**src/rtl/serial_adder_pkg.sv**
```systemverilog
// Shared types for the bit-serial adder: FSM state encoding.
package serial_adder_pkg;

  typedef enum logic [1:0] {
    StIdle = 2'd0,
    StRun  = 2'd1,
    StDone = 2'd2
  } state_e;

endpackage

```
**src/rtl/serial_adder_if.sv**
```systemverilog
// Request/result bundle of the bit-serial adder; master drives operands, slave returns the sum.
interface serial_adder_if #(
  parameter int unsigned WIDTH = 8
);

  logic             start;
  logic [WIDTH-1:0] a;
  logic [WIDTH-1:0] b;
  logic             cin;
  logic             busy;
  logic             done;
  logic [WIDTH-1:0] sum;
  logic             cout;

  modport master (
    output start, a, b, cin,
    input  busy, done, sum, cout
  );

  modport slave (
    input  start, a, b, cin,
    output busy, done, sum, cout
  );

endinterface

```
**src/rtl/full_adder.sv**
```systemverilog
// Single-bit full adder cell; the only arithmetic used by serial_adder.
module full_adder (
  input  logic a,
  input  logic b,
  input  logic c,
  output logic sum,
  output logic carry
);

  assign sum   = a ^ b ^ c;
  assign carry = (a & b) | (a & c) | (b & c);

endmodule

```
**src/rtl/serial_adder.sv**
```systemverilog
// Bit-serial WIDTH-bit adder: one full_adder cell, LSB first, carry fed back through a register.
module serial_adder
  import serial_adder_pkg::*;
#(
  parameter int unsigned WIDTH = 8
) (
  input  logic           clk,
  input  logic           rst_n,
  serial_adder_if.slave  bus
);

  localparam int unsigned CntW = (WIDTH > 1) ? $clog2(WIDTH) : 1;
  localparam logic [CntW-1:0] CntLast = CntW'(WIDTH - 1);

  state_e           r_state;
  logic [WIDTH-1:0] r_a_sh;
  logic [WIDTH-1:0] r_b_sh;
  logic [WIDTH-1:0] r_sum_sh;
  logic             r_carry;
  logic [CntW-1:0]  r_cnt;
  logic [WIDTH-1:0] r_sum;
  logic             r_cout;
  logic             r_done;
  logic             r_busy;

  logic             w_fa_sum;
  logic             w_fa_carry;
  logic [WIDTH-1:0] w_sum_next;

  full_adder u_full_adder (
    .a     (r_a_sh[0]),
    .b     (r_b_sh[0]),
    .c     (r_carry),
    .sum   (w_fa_sum),
    .carry (w_fa_carry)
  );

  // New bit enters at the MSB so the LSB-first stream lands in place after WIDTH shifts.
  assign w_sum_next = {w_fa_sum, r_sum_sh[WIDTH-1:1]};

  always_ff @(posedge clk or negedge rst_n) begin
    if (!rst_n) begin
      r_state  <= StIdle;
      r_a_sh   <= '0;
      r_b_sh   <= '0;
      r_sum_sh <= '0;
      r_carry  <= 1'b0;
      r_cnt    <= '0;
      r_sum    <= '0;
      r_cout   <= 1'b0;
      r_done   <= 1'b0;
      r_busy   <= 1'b0;
    end else begin
      r_done <= 1'b0;
      case (r_state)
        StIdle: begin
          if (bus.start) begin
            r_a_sh  <= bus.a;
            r_b_sh  <= bus.b;
            r_carry <= bus.cin;
            r_cnt   <= '0;
            r_busy  <= 1'b1;
            r_state <= StRun;
          end
        end
        StRun: begin
          r_a_sh   <= r_a_sh >> 1;
          r_b_sh   <= r_b_sh >> 1;
          r_sum_sh <= w_sum_next;
          r_carry  <= w_fa_carry;
          r_cnt    <= r_cnt + CntW'(1);
          if (r_cnt == CntLast) begin
            r_sum   <= w_sum_next;
            r_cout  <= w_fa_carry;
            r_done  <= 1'b1;
            r_state <= StDone;
          end
        end
        StDone: begin
          r_busy  <= 1'b0;
          r_state <= StIdle;
        end
        default: begin
          r_busy  <= 1'b0;
          r_state <= StIdle;
        end
      endcase
    end
  end

  assign bus.busy = r_busy;
  assign bus.done = r_done;
  assign bus.sum  = r_sum;
  assign bus.cout = r_cout;

endmodule

```
**src/flat_wrapper.sv**
```systemverilog
// flat-port wrapper written by rule: the top's interface ports become plain ports
module serial_adder_flat import serial_adder_pkg::*;
#(
  parameter int unsigned WIDTH = 8
)
  (clk, rst_n, bus_start, bus_a, bus_b, bus_cin, bus_busy, bus_done, bus_sum, bus_cout);
  serial_adder_if #(.WIDTH(WIDTH)) bus_i ();
  input  logic clk;
  input  logic rst_n;
  input wire logic [$bits(bus_i.start)-1:0] bus_start;
  input wire logic [$bits(bus_i.a)-1:0] bus_a;
  input wire logic [$bits(bus_i.b)-1:0] bus_b;
  input wire logic [$bits(bus_i.cin)-1:0] bus_cin;
  output wire logic [$bits(bus_i.busy)-1:0] bus_busy;
  output wire logic [$bits(bus_i.done)-1:0] bus_done;
  output wire logic [$bits(bus_i.sum)-1:0] bus_sum;
  output wire logic [$bits(bus_i.cout)-1:0] bus_cout;
  assign bus_i.start = bus_start;
  assign bus_i.a = bus_a;
  assign bus_i.b = bus_b;
  assign bus_i.cin = bus_cin;
  assign bus_busy = bus_i.busy;
  assign bus_done = bus_i.done;
  assign bus_sum = bus_i.sum;
  assign bus_cout = bus_i.cout;
  serial_adder #(.WIDTH(WIDTH)) u_core (.clk(clk), .rst_n(rst_n), .bus(bus_i));
endmodule
```
**config.mk**
```make
export PLATFORM = asap7
export DESIGN_NAME = serial_adder_flat
export DESIGN_NICKNAME = d
export VERILOG_FILES = /design/src/rtl/serial_adder_pkg.sv /design/src/rtl/serial_adder_if.sv /design/src/rtl/full_adder.sv /design/src/rtl/serial_adder.sv /design/src/flat_wrapper.sv
export SDC_FILE = /design/constraint.sdc
export NUM_CORES = 1
export LEC_CHECK = 0
export ABC_AREA = 1
export BUFFER_PORTS_ARGS = -buffer_cell BUFx2_ASAP7_75t_R
export CAP_MARGIN = 40
export CORE_AREA = 1 1 12.8 13
export CORNER = BC
export CTS_CLUSTER_DIAMETER = 20
export DETAILED_ROUTE_END_ITERATION = 6
export DIE_AREA = 0 0 13.8 14
export HOLD_SLACK_MARGIN = 3.0
export PLACE_DENSITY = 0.48
export SLEW_MARGIN = 20
export SYNTH_ARGS = -nofsm -noshare
export SYNTH_HDL_FRONTEND = slang
export SYNTH_HIERARCHICAL = 1
export SYNTH_MINIMUM_KEEP_SIZE = 0
export SYNTH_SLANG_ARGS = --single-unit
```
**constraint.sdc**
```tcl
# times in ps, capacitances in fF
create_clock -name clk -period 330 [get_ports clk]
set_input_delay 16.5 -clock clk [delete_from_list [all_inputs] [get_ports clk]]
set_output_delay 16.5 -clock clk [all_outputs]
set_load 3 [all_outputs]
```
**asap7_excerpts/config.mk**
```make
# From asap7/config.mk (excerpt)
# The design's config.mk overrides what is set with ?=.
export DONT_USE_CELLS          = *x1p*_ASAP7* *xp*_ASAP7*
export DONT_USE_CELLS          += SDF* ICG*
export IO_PLACER_H             ?= M4
export IO_PLACER_V             ?= M5
export PLACE_DENSITY ?= 0.60
export MIN_ROUTING_LAYER       ?= M2
export MIN_CLK_ROUTING_LAYER   ?= M4
export MAX_ROUTING_LAYER       ?= M7
```
**asap7_excerpts/tech.lef**
```lef
# From asap7/lef/asap7_tech_1x_201209.lef (excerpt)
LAYER M1
  TYPE ROUTING ;
  DIRECTION VERTICAL ;
  PITCH 0.036 ;
  WIDTH 0.018 ;
END M1
LAYER M2
  TYPE ROUTING ;
  DIRECTION HORIZONTAL ;
  WIDTH 0.018 ;
  PITCH 0.045 0.036 ;
END M2
LAYER M3
  TYPE ROUTING ;
  DIRECTION VERTICAL ;
  PITCH 0.036 ;
  WIDTH 0.018 ;
END M3
LAYER M4
  TYPE ROUTING ;
  DIRECTION HORIZONTAL ;
  PITCH 0.048 ;
  WIDTH 0.024 ;
END M4
LAYER M5
  TYPE ROUTING ;
  DIRECTION VERTICAL ;
  PITCH 0.048 ;
  WIDTH 0.024 ;
END M5
LAYER M6
  TYPE ROUTING ;
  DIRECTION HORIZONTAL ;
  PITCH 0.064 ;
  WIDTH 0.032 ;
END M6
LAYER M7
  TYPE ROUTING ;
  DIRECTION VERTICAL ;
  PITCH 0.064 ;
  WIDTH 0.032 ;
  TYPE ROUTING ;
  DIRECTION VERTICAL ;
END M7
# From asap7/lef/asap7sc7p5t_28_R_1x_220121a.lef (excerpt)
SITE asap7sc7p5t
  CLASS CORE ;
  SIZE 0.054 BY 0.270 ;
END asap7sc7p5t
```
**asap7_excerpts/setRC.tcl**
```tcl
# From asap7/setRC.tcl (excerpt)
# Resistance in kohm and capacitance in fF, per um of wire. Final timing uses extracted values instead.
set_layer_rc -layer M2 -resistance 4.62311E-02 -capacitance 1.84542E-01
set_layer_rc -layer M3 -resistance 3.63251E-02 -capacitance 1.53955E-01
set_layer_rc -layer M4 -resistance 2.03083E-02 -capacitance 1.89434E-01
set_layer_rc -layer M5 -resistance 1.93005E-02 -capacitance 1.71593E-01
set_layer_rc -layer M6 -resistance 1.18619E-02 -capacitance 1.76146E-01
set_layer_rc -layer M7 -resistance 1.25311E-02 -capacitance 1.47030E-01
set_wire_rc -signal -resistance 3.23151E-02 -capacitance 1.73323E-01
set_wire_rc -clock -resistance 5.13971E-02 -capacitance 1.44549E-01
```
**asap7_excerpts/cells.lib**
```liberty
/* Excerpt of the cell library that the flow read, with its values unchanged. Cells: for some kinds
   of gate, the type with the most total area after synthesis. It also covers part of the worst
   setup path after layout. Delay tables are given for some arcs of that path. Of an arc's
   conditions, only those that set its delay on the path are kept. Units and nominal conditions, the
   same in each file, are given once. Everything else is left out. */
/* asap7/lib/NLDM/asap7sc7p5t_AO_RVT_FF_nldm_211120.lib.gz */
library (asap7sc7p5t_AO_RVT_FF_nldm_211120) {
  delay_model : table_lookup;
  capacitive_load_unit (1,ff);
  leakage_power_unit : "1pW";
  time_unit : "1ps";
  voltage_unit : "1V";
  nom_temperature : 0;
  nom_voltage : 0.77;
  operating_conditions (PVT_0P77V_0C) {
    process : 1;
    temperature : 0;
    voltage : 0.77;
  }
  cell (AOI21x1_ASAP7_75t_R) {
    area : 0.11664;
    leakage_power () {
      value : 80.7926;
    }
    pin (Y) {
      direction : output;
      function : "(!A1 * !B) + (!A2 * !B)";
      max_capacitance : 23.04;
    }
    pin (A1) {
      direction : input;
      capacitance : 1.23979;
      rise_capacitance : 1.22328;
      fall_capacitance : 1.23979;
    }
    pin (A2) {
      direction : input;
      capacitance : 1.08977;
      rise_capacitance : 1.08884;
      fall_capacitance : 1.08977;
    }
    pin (B) {
      direction : input;
      capacitance : 1.24162;
      rise_capacitance : 1.24162;
      fall_capacitance : 1.23913;
    }
  }
}
/* asap7/lib/NLDM/asap7sc7p5t_INVBUF_RVT_FF_nldm_220122.lib.gz */
library (asap7sc7p5t_INVBUF_RVT_FF_nldm_211120) {
  lu_table_template (delay_template_7x7_x1) {
    variable_1 : input_net_transition;
    variable_2 : total_output_net_capacitance;
  }
  cell (BUFx2_ASAP7_75t_R) {
    area : 0.0729;
    pin (Y) {
      direction : output;
      function : "A";
      max_capacitance : 92.16;
      timing () {
        related_pin : "A";
        timing_sense : positive_unate;
        timing_type : combinational;
        cell_fall (delay_template_7x7_x1) {
          index_1 ("5, 10, 20, 40, 80, 160, 320");
          index_2 ("1.44, 2.88, 5.76, 11.52, 23.04, 46.08, 92.16");
          values ( \
            "13.3951, 15.6055, 19.421, 26.363, 39.8217, 66.6058, 120.096", \
            "15.033, 17.2451, 21.0313, 27.9712, 41.4448, 68.2199, 121.71", \
            "18.1586, 20.3794, 24.1683, 31.066, 44.5322, 71.325, 124.821", \
            "22.9131, 25.2633, 29.1814, 36.1697, 49.6531, 76.4239, 129.922", \
            "29.5341, 32.0679, 36.0939, 43.2757, 56.7233, 83.4518, 136.725", \
            "38.7051, 41.5085, 45.8997, 53.2235, 66.7106, 93.3994, 146.873", \
            "51.8613, 55.0698, 59.9474, 67.7138, 81.4166, 108.192, 161.789" \
          );
        }
      }
    }
    pin (A) {
      direction : input;
      capacitance : 0.577042;
      rise_capacitance : 0.577042;
      fall_capacitance : 0.576706;
    }
  }
  cell (INVx1_ASAP7_75t_R) {
    area : 0.04374;
    leakage_power () {
      value : 32.6162;
    }
    pin (Y) {
      direction : output;
      function : "!A";
      max_capacitance : 46.08;
    }
    pin (A) {
      direction : input;
      capacitance : 0.683716;
      rise_capacitance : 0.683678;
      fall_capacitance : 0.683716;
    }
  }
}
/* asap7/lib/NLDM/asap7sc7p5t_OA_RVT_FF_nldm_211120.lib.gz */
library (asap7sc7p5t_OA_RVT_FF_nldm_211120) {
  lu_table_template (delay_template_7x7_x1) {
    variable_1 : input_net_transition;
    variable_2 : total_output_net_capacitance;
  }
  cell (OAI21x1_ASAP7_75t_R) {
    area : 0.11664;
    pin (Y) {
      direction : output;
      function : "(!A1 * !A2) + (!B)";
      max_capacitance : 46.08;
      timing () {
        related_pin : "B";
        timing_sense : negative_unate;
        timing_type : combinational;
        when : "(!A1 * A2)";
        cell_fall (delay_template_7x7_x1) {
          index_1 ("5, 10, 20, 40, 80, 160, 320");
          index_2 ("0.72, 1.44, 2.88, 5.76, 11.52, 23.04, 46.08");
          values ( \
            "6.41503, 7.94793, 10.8912, 16.7177, 28.2227, 51.147, 97.0031", \
            "7.78411, 9.36725, 12.2977, 18.1639, 29.6751, 52.5956, 98.4508", \
            "9.66994, 11.7389, 15.2334, 21.1872, 32.652, 55.5896, 101.466", \
            "12.1052, 14.8063, 19.3571, 26.8192, 38.8282, 61.7045, 107.501", \
            "15.1958, 18.5703, 24.6103, 34.2527, 49.8587, 74.4561, 119.809", \
            "19.0765, 23.6156, 31.3625, 44.044, 64.2325, 95.8091, 145.462", \
            "23.9002, 29.6323, 39.6863, 56.1053, 82.5741, 124.173, 187.561" \
          );
        }
      }
    }
    pin (A1) {
      direction : input;
      capacitance : 1.23921;
      rise_capacitance : 1.23921;
      fall_capacitance : 1.22492;
    }
    pin (A2) {
      direction : input;
      capacitance : 1.07892;
      rise_capacitance : 1.07761;
      fall_capacitance : 1.07892;
    }
    pin (B) {
      direction : input;
      capacitance : 1.37889;
      rise_capacitance : 1.37827;
      fall_capacitance : 1.37889;
    }
  }
}
/* asap7/lib/NLDM/asap7sc7p5t_SIMPLE_RVT_FF_nldm_211120.lib.gz */
library (asap7sc7p5t_SIMPLE_RVT_FF_nldm_250407) {
  cell (NAND2x1_ASAP7_75t_R) {
    area : 0.08748;
    cell_leakage_power : 73.0228;
    leakage_power () {
      value : 73.0228;
    }
    pin (Y) {
      direction : output;
      function : "(!A) + (!B)";
      max_capacitance : 46.08;
    }
    pin (A) {
      direction : input;
      capacitance : 1.07898;
      rise_capacitance : 1.07898;
      fall_capacitance : 1.04531;
    }
    pin (B) {
      direction : input;
      capacitance : 1.08055;
      rise_capacitance : 1.07894;
      fall_capacitance : 1.08055;
    }
  }
  cell (NOR2x1_ASAP7_75t_R) {
    area : 0.08748;
    cell_leakage_power : 45.8729;
    leakage_power () {
      value : 45.8729;
    }
    pin (Y) {
      direction : output;
      function : "(!A * !B)";
      max_capacitance : 46.08;
    }
    pin (A) {
      direction : input;
      capacitance : 1.08944;
      rise_capacitance : 1.05275;
      fall_capacitance : 1.08944;
    }
    pin (B) {
      direction : input;
      capacitance : 1.10419;
      rise_capacitance : 1.10419;
      fall_capacitance : 1.10223;
    }
  }
}
/* asap7/lib/NLDM/asap7sc7p5t_SEQ_RVT_FF_nldm_220123.lib */
library (asap7sc7p5t_SEQ_RVT_FF_nldm_220123) {
  cell (DFFASRHQNx1_ASAP7_75t_R) {
    area : 0.37908;
    leakage_power () {
      value : 190.671;
    }
    pin (QN) {
      direction : output;
      function : "IQN";
      max_capacitance : 46.08;
    }
    pin (CLK) {
      direction : input;
      capacitance : 0.503152;
      rise_capacitance : 0.503152;
      fall_capacitance : 0.502958;
    }
    pin (D) {
      direction : input;
      capacitance : 0.623429;
      rise_capacitance : 0.623429;
      fall_capacitance : 0.620511;
    }
    pin (RESETN) {
      direction : input;
      capacitance : 0.802909;
      rise_capacitance : 0.802909;
      fall_capacitance : 0.800303;
    }
    pin (SETN) {
      direction : input;
      capacitance : 1.16446;
      rise_capacitance : 1.16211;
      fall_capacitance : 1.16446;
    }
    ff (IQN,IQNN) {
      clear : "!SETN";
      clocked_on : "CLK";
      next_state : "!D";
      preset : "!RESETN";
    }
  }
}
```
Word level (Yosys, flattened, before mapping)

Cells that the tools add are included.

Flip-flop bits (word level): 41
Latch bits: 0
Memory bits (writable): 0
Bits in read-only memories: 0
Bits of input ports: 20
Word-level logic and storage cells: 44
Memories kept: 0

$add $sub $neg: 1
Multiply operators: 0
Div/mod/pow operators: 0
Order comparisons: 0
Equal/unequal tests: 4
Shifts and indexed selects: 0
Multiplexer cells: 15
Bitwise logic cells: 8
Reduce and logical (&&, ||, !) cells: 6

Operators by type and width:

| operator                                                               | count |
|---|---|
| 8-bit one-hot mux with 2 select lines                                  | 2 |
| 8-bit 2-to-1 mux                                                       | 2 |
| 2-bit AND reduction                                                    | 4 |
| 3-bit one-hot mux with 2 select lines                                  | 1 |
| 1-bit 2-to-1 mux                                                       | 4 |
| 2-bit 2-to-1 mux                                                       | 2 |
| 1-bit one-hot mux with 2 select lines                                  | 2 |
| 2-bit one-hot mux with 2 select lines                                  | 1 |
| 3-bit by 1-bit adder with 3-bit output (second input constant)         | 1 |
| 1-bit bitwise AND                                                      | 3 |
| 3-bit equality test (second input constant)                            | 1 |
| 3-bit 2-to-1 mux                                                       | 1 |
| 2-bit by 1-bit equality test with 1-bit output (second input constant) | 1 |
| 2-bit zero test                                                        | 1 |
| 2-bit by 1-bit != test with 1-bit output (second input constant)       | 1 |
| 2-bit != test (second input constant)                                  | 1 |
| 1-bit bitwise OR                                                       | 2 |
| 2-bit nonzero test                                                     | 1 |
| 1-bit bitwise XOR                                                      | 2 |
| 1-bit inverter                                                         | 1 |

Longest topological paths before layout

Word-level depth: 4
Depth in mapped cells: 6
Depth with buffers taken out: 5

By module

The synthesis kept the hierarchy.

Modules (own cells, without submodules):

| module       | times used | cells an instance | area each (um^2) |
|---|---|---|---|
| serial_adder | 1          | 233               | 33.374 |
| full_adder   | 1          | 3                 | 0.350 |

Worst setup path before layout

No wires, ideal clock.

Path type: register -> register
From: register u_core.r_state[1]
To: register u_core.r_a_sh[1]
Arrival time: 144.5 ps
Data required time: 315.0 ps
Slack: 170.5 ps
Stages on the path, launching flop included: 7
Clock period less this slack: 159.5 ps
Path through: DFFASRHQNx1 > BUFx6f > INVx6 > AOI21x1 > BUFx6f > NOR2x1 > AOI21x1

Cells in the longest elaborated chain, start to end: 3

Ends and longest elaborated chain:

| element                                                                                  | line               | source |
|---|---|---|
| start: declaration                                                                       | serial_adder.sv:15 | `state_e r_state;` |
| start signal: assignment                                                                 | serial_adder.sv:43 | `r_state <= StIdle;` |
| start signal: assignment                                                                 | serial_adder.sv:63 | `r_state <= StRun;` |
| start signal: assignment                                                                 | serial_adder.sv:76 | `r_state <= StDone;` |
| 2-bit by 1-bit equality test with 1-bit output / 2-bit zero test (equally long branches) | serial_adder.sv:55 | `case (r_state)` |
| 2-bit nonzero test (no line) / 2-bit != test (equally long branches)                     | --                 |  |
| 2-bit AND reduction (no line)                                                            | --                 |  |
| end signal: assignment                                                                   | serial_adder.sv:58 | `r_a_sh <= bus.a;` |
| end signal: assignment                                                                   | serial_adder.sv:67 | `r_a_sh <= r_a_sh >> 1;` |
| end: declaration                                                                         | serial_adder.sv:16 | `logic [WIDTH-1:0] r_a_sh;` |

Parallel ways exist; a longest one is shown, timed or not.
A chain may end at the register's enable or synchronous reset.

Final worst setup path

From: register u_core.r_state[1]
To: register u_core.r_carry

Cells in the longest elaborated chain, start to end: 3

Ends and longest elaborated chain:

| element                                                                                  | line               | source |
|---|---|---|
| 2-bit by 1-bit equality test with 1-bit output / 2-bit zero test (equally long branches) | serial_adder.sv:55 |  |
| 2-bit nonzero test (no line) / 2-bit != test (equally long branches)                     | --                 |  |
| 2-bit AND reduction (no line)                                                            | --                 |  |
| end signal: assignment                                                                   | serial_adder.sv:60 | `r_carry <= bus.cin;` |
| end signal: assignment                                                                   | serial_adder.sv:70 | `r_carry <= w_fa_carry;` |
| end: declaration                                                                         | serial_adder.sv:19 | `logic r_carry;` |

Parallel ways exist; a longest one is shown, timed or not.

Use of the excerpt's cells after synthesis

Instances and area:

| cell type        | count | area of all instances (um^2) |
|---|---|---|
| DFFASRHQNx1      | 40    | 15.163 |
| NOR2x1           | 40    | 3.499 |
| NAND2x1          | 32    | 2.799 |
| AOI21x1          | 16    | 1.866 |
| INVx1            | 38    | 1.662 |
| OAI21x1          | 13    | 1.516 |
| BUFx2            | 8     | 0.583 |
| other types (15) | 49    | 6.634 |
| all cells        | 236   | 33.724 |

Slew, load and delay along the final worst setup path

With extracted wires. A load is pins plus wire; the timer also models wire resistance, so a delay can differ from the table's value at that load.

Path type: register -> register
Clock arrival at the launching flip-flop: 41.3 ps

Arcs:

| cell type   | arc       | edge in and out | input wire delay (ps) | input transition (ps) | fanout | load capacitance (fF) | arc delay (ps) | arrival at the output (ps) |
|---|---|---|---|---|---|---|---|---|
| DFFASRHQNx1 | CLK -> QN | rise -> fall    | 0.0                   | 16.9                  | 5      | 8.16                  | 66.1           | 107.5 |
| NAND2x1     | A -> Y    | fall -> rise    | 0.5                   | 54.0                  | 13     | 15.92                 | 63.5           | 171.5 |
| BUFx3       | A -> Y    | rise -> rise    | 0.6                   | 109.2                 | 14     | 16.99                 | 39.6           | 211.8 |
| OAI21x1     | B -> Y    | rise -> fall    | 1.0                   | 41.4                  | 1      | 0.64                  | 11.9           | 224.7 |
| BUFx2       | A -> Y    | fall -> fall    | 0.0                   | 13.9                  | 1      | 1.25                  | 15.9           | 240.6 |
| AOI21x1     | A2 -> Y   | fall -> rise    | 0.2                   | 6.7                   | 1      | 0.69                  | 7.9            | 248.7 |

Arrival time: 248.7 ps
Data required time: 358.5 ps
Slack: 109.8 ps

==> summary.md <==
| Metric | Value |
|---|---|
| First-pass GRT wire length | 1.01 mm |
| Mapped Cells | 236 |
| Clock Power Share | 11.3% |
| IO Count | 31 |
| Multi-input logic area | 15.3 um2 |
| Die footprint | 193 um2 |
| Rows | 44 |
| Final setup TNS | 0 ps |
| Status | complete, no violations |
| WL final | 599 um |
| # setup viols final | 0 |
| Root buf cell | BUFx4 |
| R2r endpoint | u_core/r_carry |
| Share of layout cells above drive strength 1 | 25.3% |
| FMAX | 4540 MHz |
| CTS tree | done |
| Placed insts | 384 |
| RR Startpoint | u_core/r_state[1] |
| Power share of the sequential group | 33.6% |
| I/O Buffers | 30 |
| Synth Register Bits | 40 |
| Critical-path cell list | NAND2x1 > BUFx3 > OAI21x1 > BUFx2 > AOI21x1 |
| Pin count of the biggest net entering global routing | 41 |
| HPWL Detailed | 417 um |
| Hold depth | 5 |
| Net Sw Power | 0.000492 W |
| Slew at the pin closest to its max-slew limit | 134 ps |
| Final Non-Filler Cells | 428 |
| Synthesized area | 33.7 um2 |
| Worst Hold Path EP | u_core/r_b_sh[7] |
| FILL cells | 693 |
| Yosys warnings | 34 |
| Clock slew at reported path FFs | 18 ps |
| Cts bufs inserted | 5 |
| MaxCap Viol Count | 0 |
| Fraction of registers with async set/reset | 100% |
| Antenna viol nets, final | 0 |
| Worst path max stage delay | 66 ps |
| First-pass DRT Iterations | 4 |
| Layout area overhead | 27.5% |
| Sw Share | 45.4% |
| Syn_area_per_cell | 0.143 um2 |
| PostCTS Resize Cnt | 0 |
| Die Width | 13.8 um |
| Synth unique cells | 22 |
| Startpoint types | flop |
| Register area share after synthesis | 45.0% |
| Comb power frac | 55.1% |
| Iter 0 DRT Violations | 38 |
| Global placer's final weighted congestion | 0.506 |
| R2r setup slk | 110 ps |
| Via density per instance | 5.01 |
| Top post-synthesis cells by area | DFFASRHQNx1 45%, NOR2x1 10%, NAND2x1 8.3%, NOR3x1 7.1%, AOI21x1 5.5% |
| Critical setup path kind | flop to flop |
| Core box area | 140 um2 |
| Hold Path Class | input port to flop |
| # diodes | 0 |
| CP Max Fanout | 14 |
| Critical Path Sink Type | flop |
| Pleak | 18.6 nW |
| CP max-delay cell | DFFASRHQNx1 |
| Critical path required time | 358 ps |
| Ys flop type | DFFASRHQNx1 |
| Clk sinks | 40 |
| Peak supply drop | 3.10 mV |
| Synth area leader | DFFASRHQNx1 |
| DRC | 0 |
| Internal power | 0.000593 W |
| Relative slew margins | 58.0% |
| Final min period | 220 ps |
| Net count, final | 361 |
| Chip height | 14 um |
| Tcrit/Tclk final | 66.7% |
| Worst R2R Path Depth | 5 |
| Register area | 15.2 um2 |
| Max Root-Sink Buffers | 2 |
| Post-DP Area | 39.4 um2 |
| Cell class contributing the biggest share of worst-path delay | flip-flops |
| Fin. max-slew vios | 0 |
| DR WL/cell | 1.40 um |
| Vias | 2145 |
| Total gr overflow | 0 |
| Power Density | 25200 nW/um2 |
| Final instance area | 43.0 um2 |
| Htree depth | 2 |
| WP buf/inv | 2 |
| Hold Startpoint | bus_b[7] |
| Vias in the first global route | 2109 |
| Crit path DAT | 249 ps |
| Initial Util | 24.1% |
| RSZ-0062 raised after global routing | false |
| Final Hold Fails | 0 |
| Worst Skew | 2.55 ps |
| Global-route usage over all layers | 4.10% |
| Post-synth top cells | 40 x DFFASRHQNx1, 40 x NOR2x1, 38 x INVx1 |
| Yosys top cell area share | 45.0% |
| Worst-Skew Late Latency | 42 ps |
placed cells by master, fill, tap and decap left out:
cell | Yosys | routed
XNOR2x2 | 1 | 1
TIEHIx1 | 1 | 40
NOR2x1 | 40 | 40
INVx6 | 1 | 1
BUFx3 | 2 | 3
NOR2x2 | 1 | 1
OAI21x1 | 13 | 13
AND2x2 | 1 | 1
INVx3 | 2 | 2
NAND2x1 | 32 | 32
DFFASRHQNx1 | 40 | 40
OAI22x1 | 3 | 3
BUFx2 | 8 | 67
FAx1 | 1 | 1
OA21x2 | 1 | 1
NOR3x1 | 15 | 15
BUFx4 | 0 | 5
INVx1 | 38 | 38
AOI21x1 | 16 | 16
NAND3x1 | 9 | 9
AO21x1 | 7 | 7
BUFx6f | 3 | 2
BUFx8 | 0 | 2
kinds of logic after synthesis:
kind of cell	share of synthesized area [%]
flip-flops	45.0
AO/OA/AOI/OAI	13.4
XOR/XNOR	0.476
AND/OR/NAND/NOR	30.8
adder cells (fa/ha/maj)	0.605
buffers and inverters	9.60
other	0.130
how the worst max path moves through the flow:
stage	start	to	slack, ps	depth (start not counted)
5_1_grt	u_core/r_state[1]	u_core/r_carry	102	5
6_report	u_core/r_state[1]	u_core/r_carry	110	5
3_3_place_gp	u_core/r_state[1]	u_core/r_a_sh[2]	109	4
2_1_floorplan	u_core/r_state[1]	u_core/r_a_sh[1]	170	6
3_5_place_dp	u_core/r_state[1]	u_core/bus.sum[4]	118	4
4_1_cts	u_core/r_state[1]	u_core/r_carry	108	5
through the flow:
stage	worst slack (ps)	hold slack (ps)	util (%)	power, W
detailed placement	118	30.9	28.2	0.000964
floorplan	170	-0.403	-	0.000895
global route	102	6.79	30.7	0.00114
finish	110	7.72	30.7	0.00109
CTS	108	3.13	30.7	0.00110
global placement	109	31.0	28.0	0.000956
worst min-delay path, stage by stage:
cell and delay, ps:
BUFx2 10, BUFx2 12, BUFx2 12, INVx1 6, OAI22x1 6
power groups by stage:
stage	registers [W]	logic [W]	clock network, W
after floorplan	0.000354	0.000542	0
after global placement	0.000371	0.000585	0
after detailed placement	0.000371	0.000593	0
after CTS	0.000366	0.000606	0.000126
after global routing	0.000371	0.000635	0.000131
final	0.000365	0.000598	0.000122
layout make-up:
cell class,count,share of cell area (%)
clock buffers,7,2.00
inverters,41,4.48
flip-flops and latches,40,35.3
well taps,88,5.97
repair buffers,72,12.7
tie cells,40,4.07
multi-input cells,140,35.5
what timing repair did:
item | CTS | global route
endpoints found under the setup margin | 0 | 0
endpoints found under the hold margin | 33 | 1
setup buffers | 0 | 0
hold buffers | 36 | 1
sequential cells by signal, indices dropped and copies added, names as in the netlist, 2 cells and up:
signal / flops
u_core/r_a_sh: 8
u_core/r_state: 2
u_core/bus.sum: 8
u_core/r_cnt: 3
u_core/r_b_sh: 8
u_core/r_sum_sh: 7
metal layers:
metal | track usage (%) | wire length (um)
M7 | 0 | 0
M6 | 0 | 0
M5 | 1.66 | 21
M4 | 1.20 | 26
M3 | 7.75 | 281
M2 | 9.51 | 270
(Power assumes the default switching activity.)
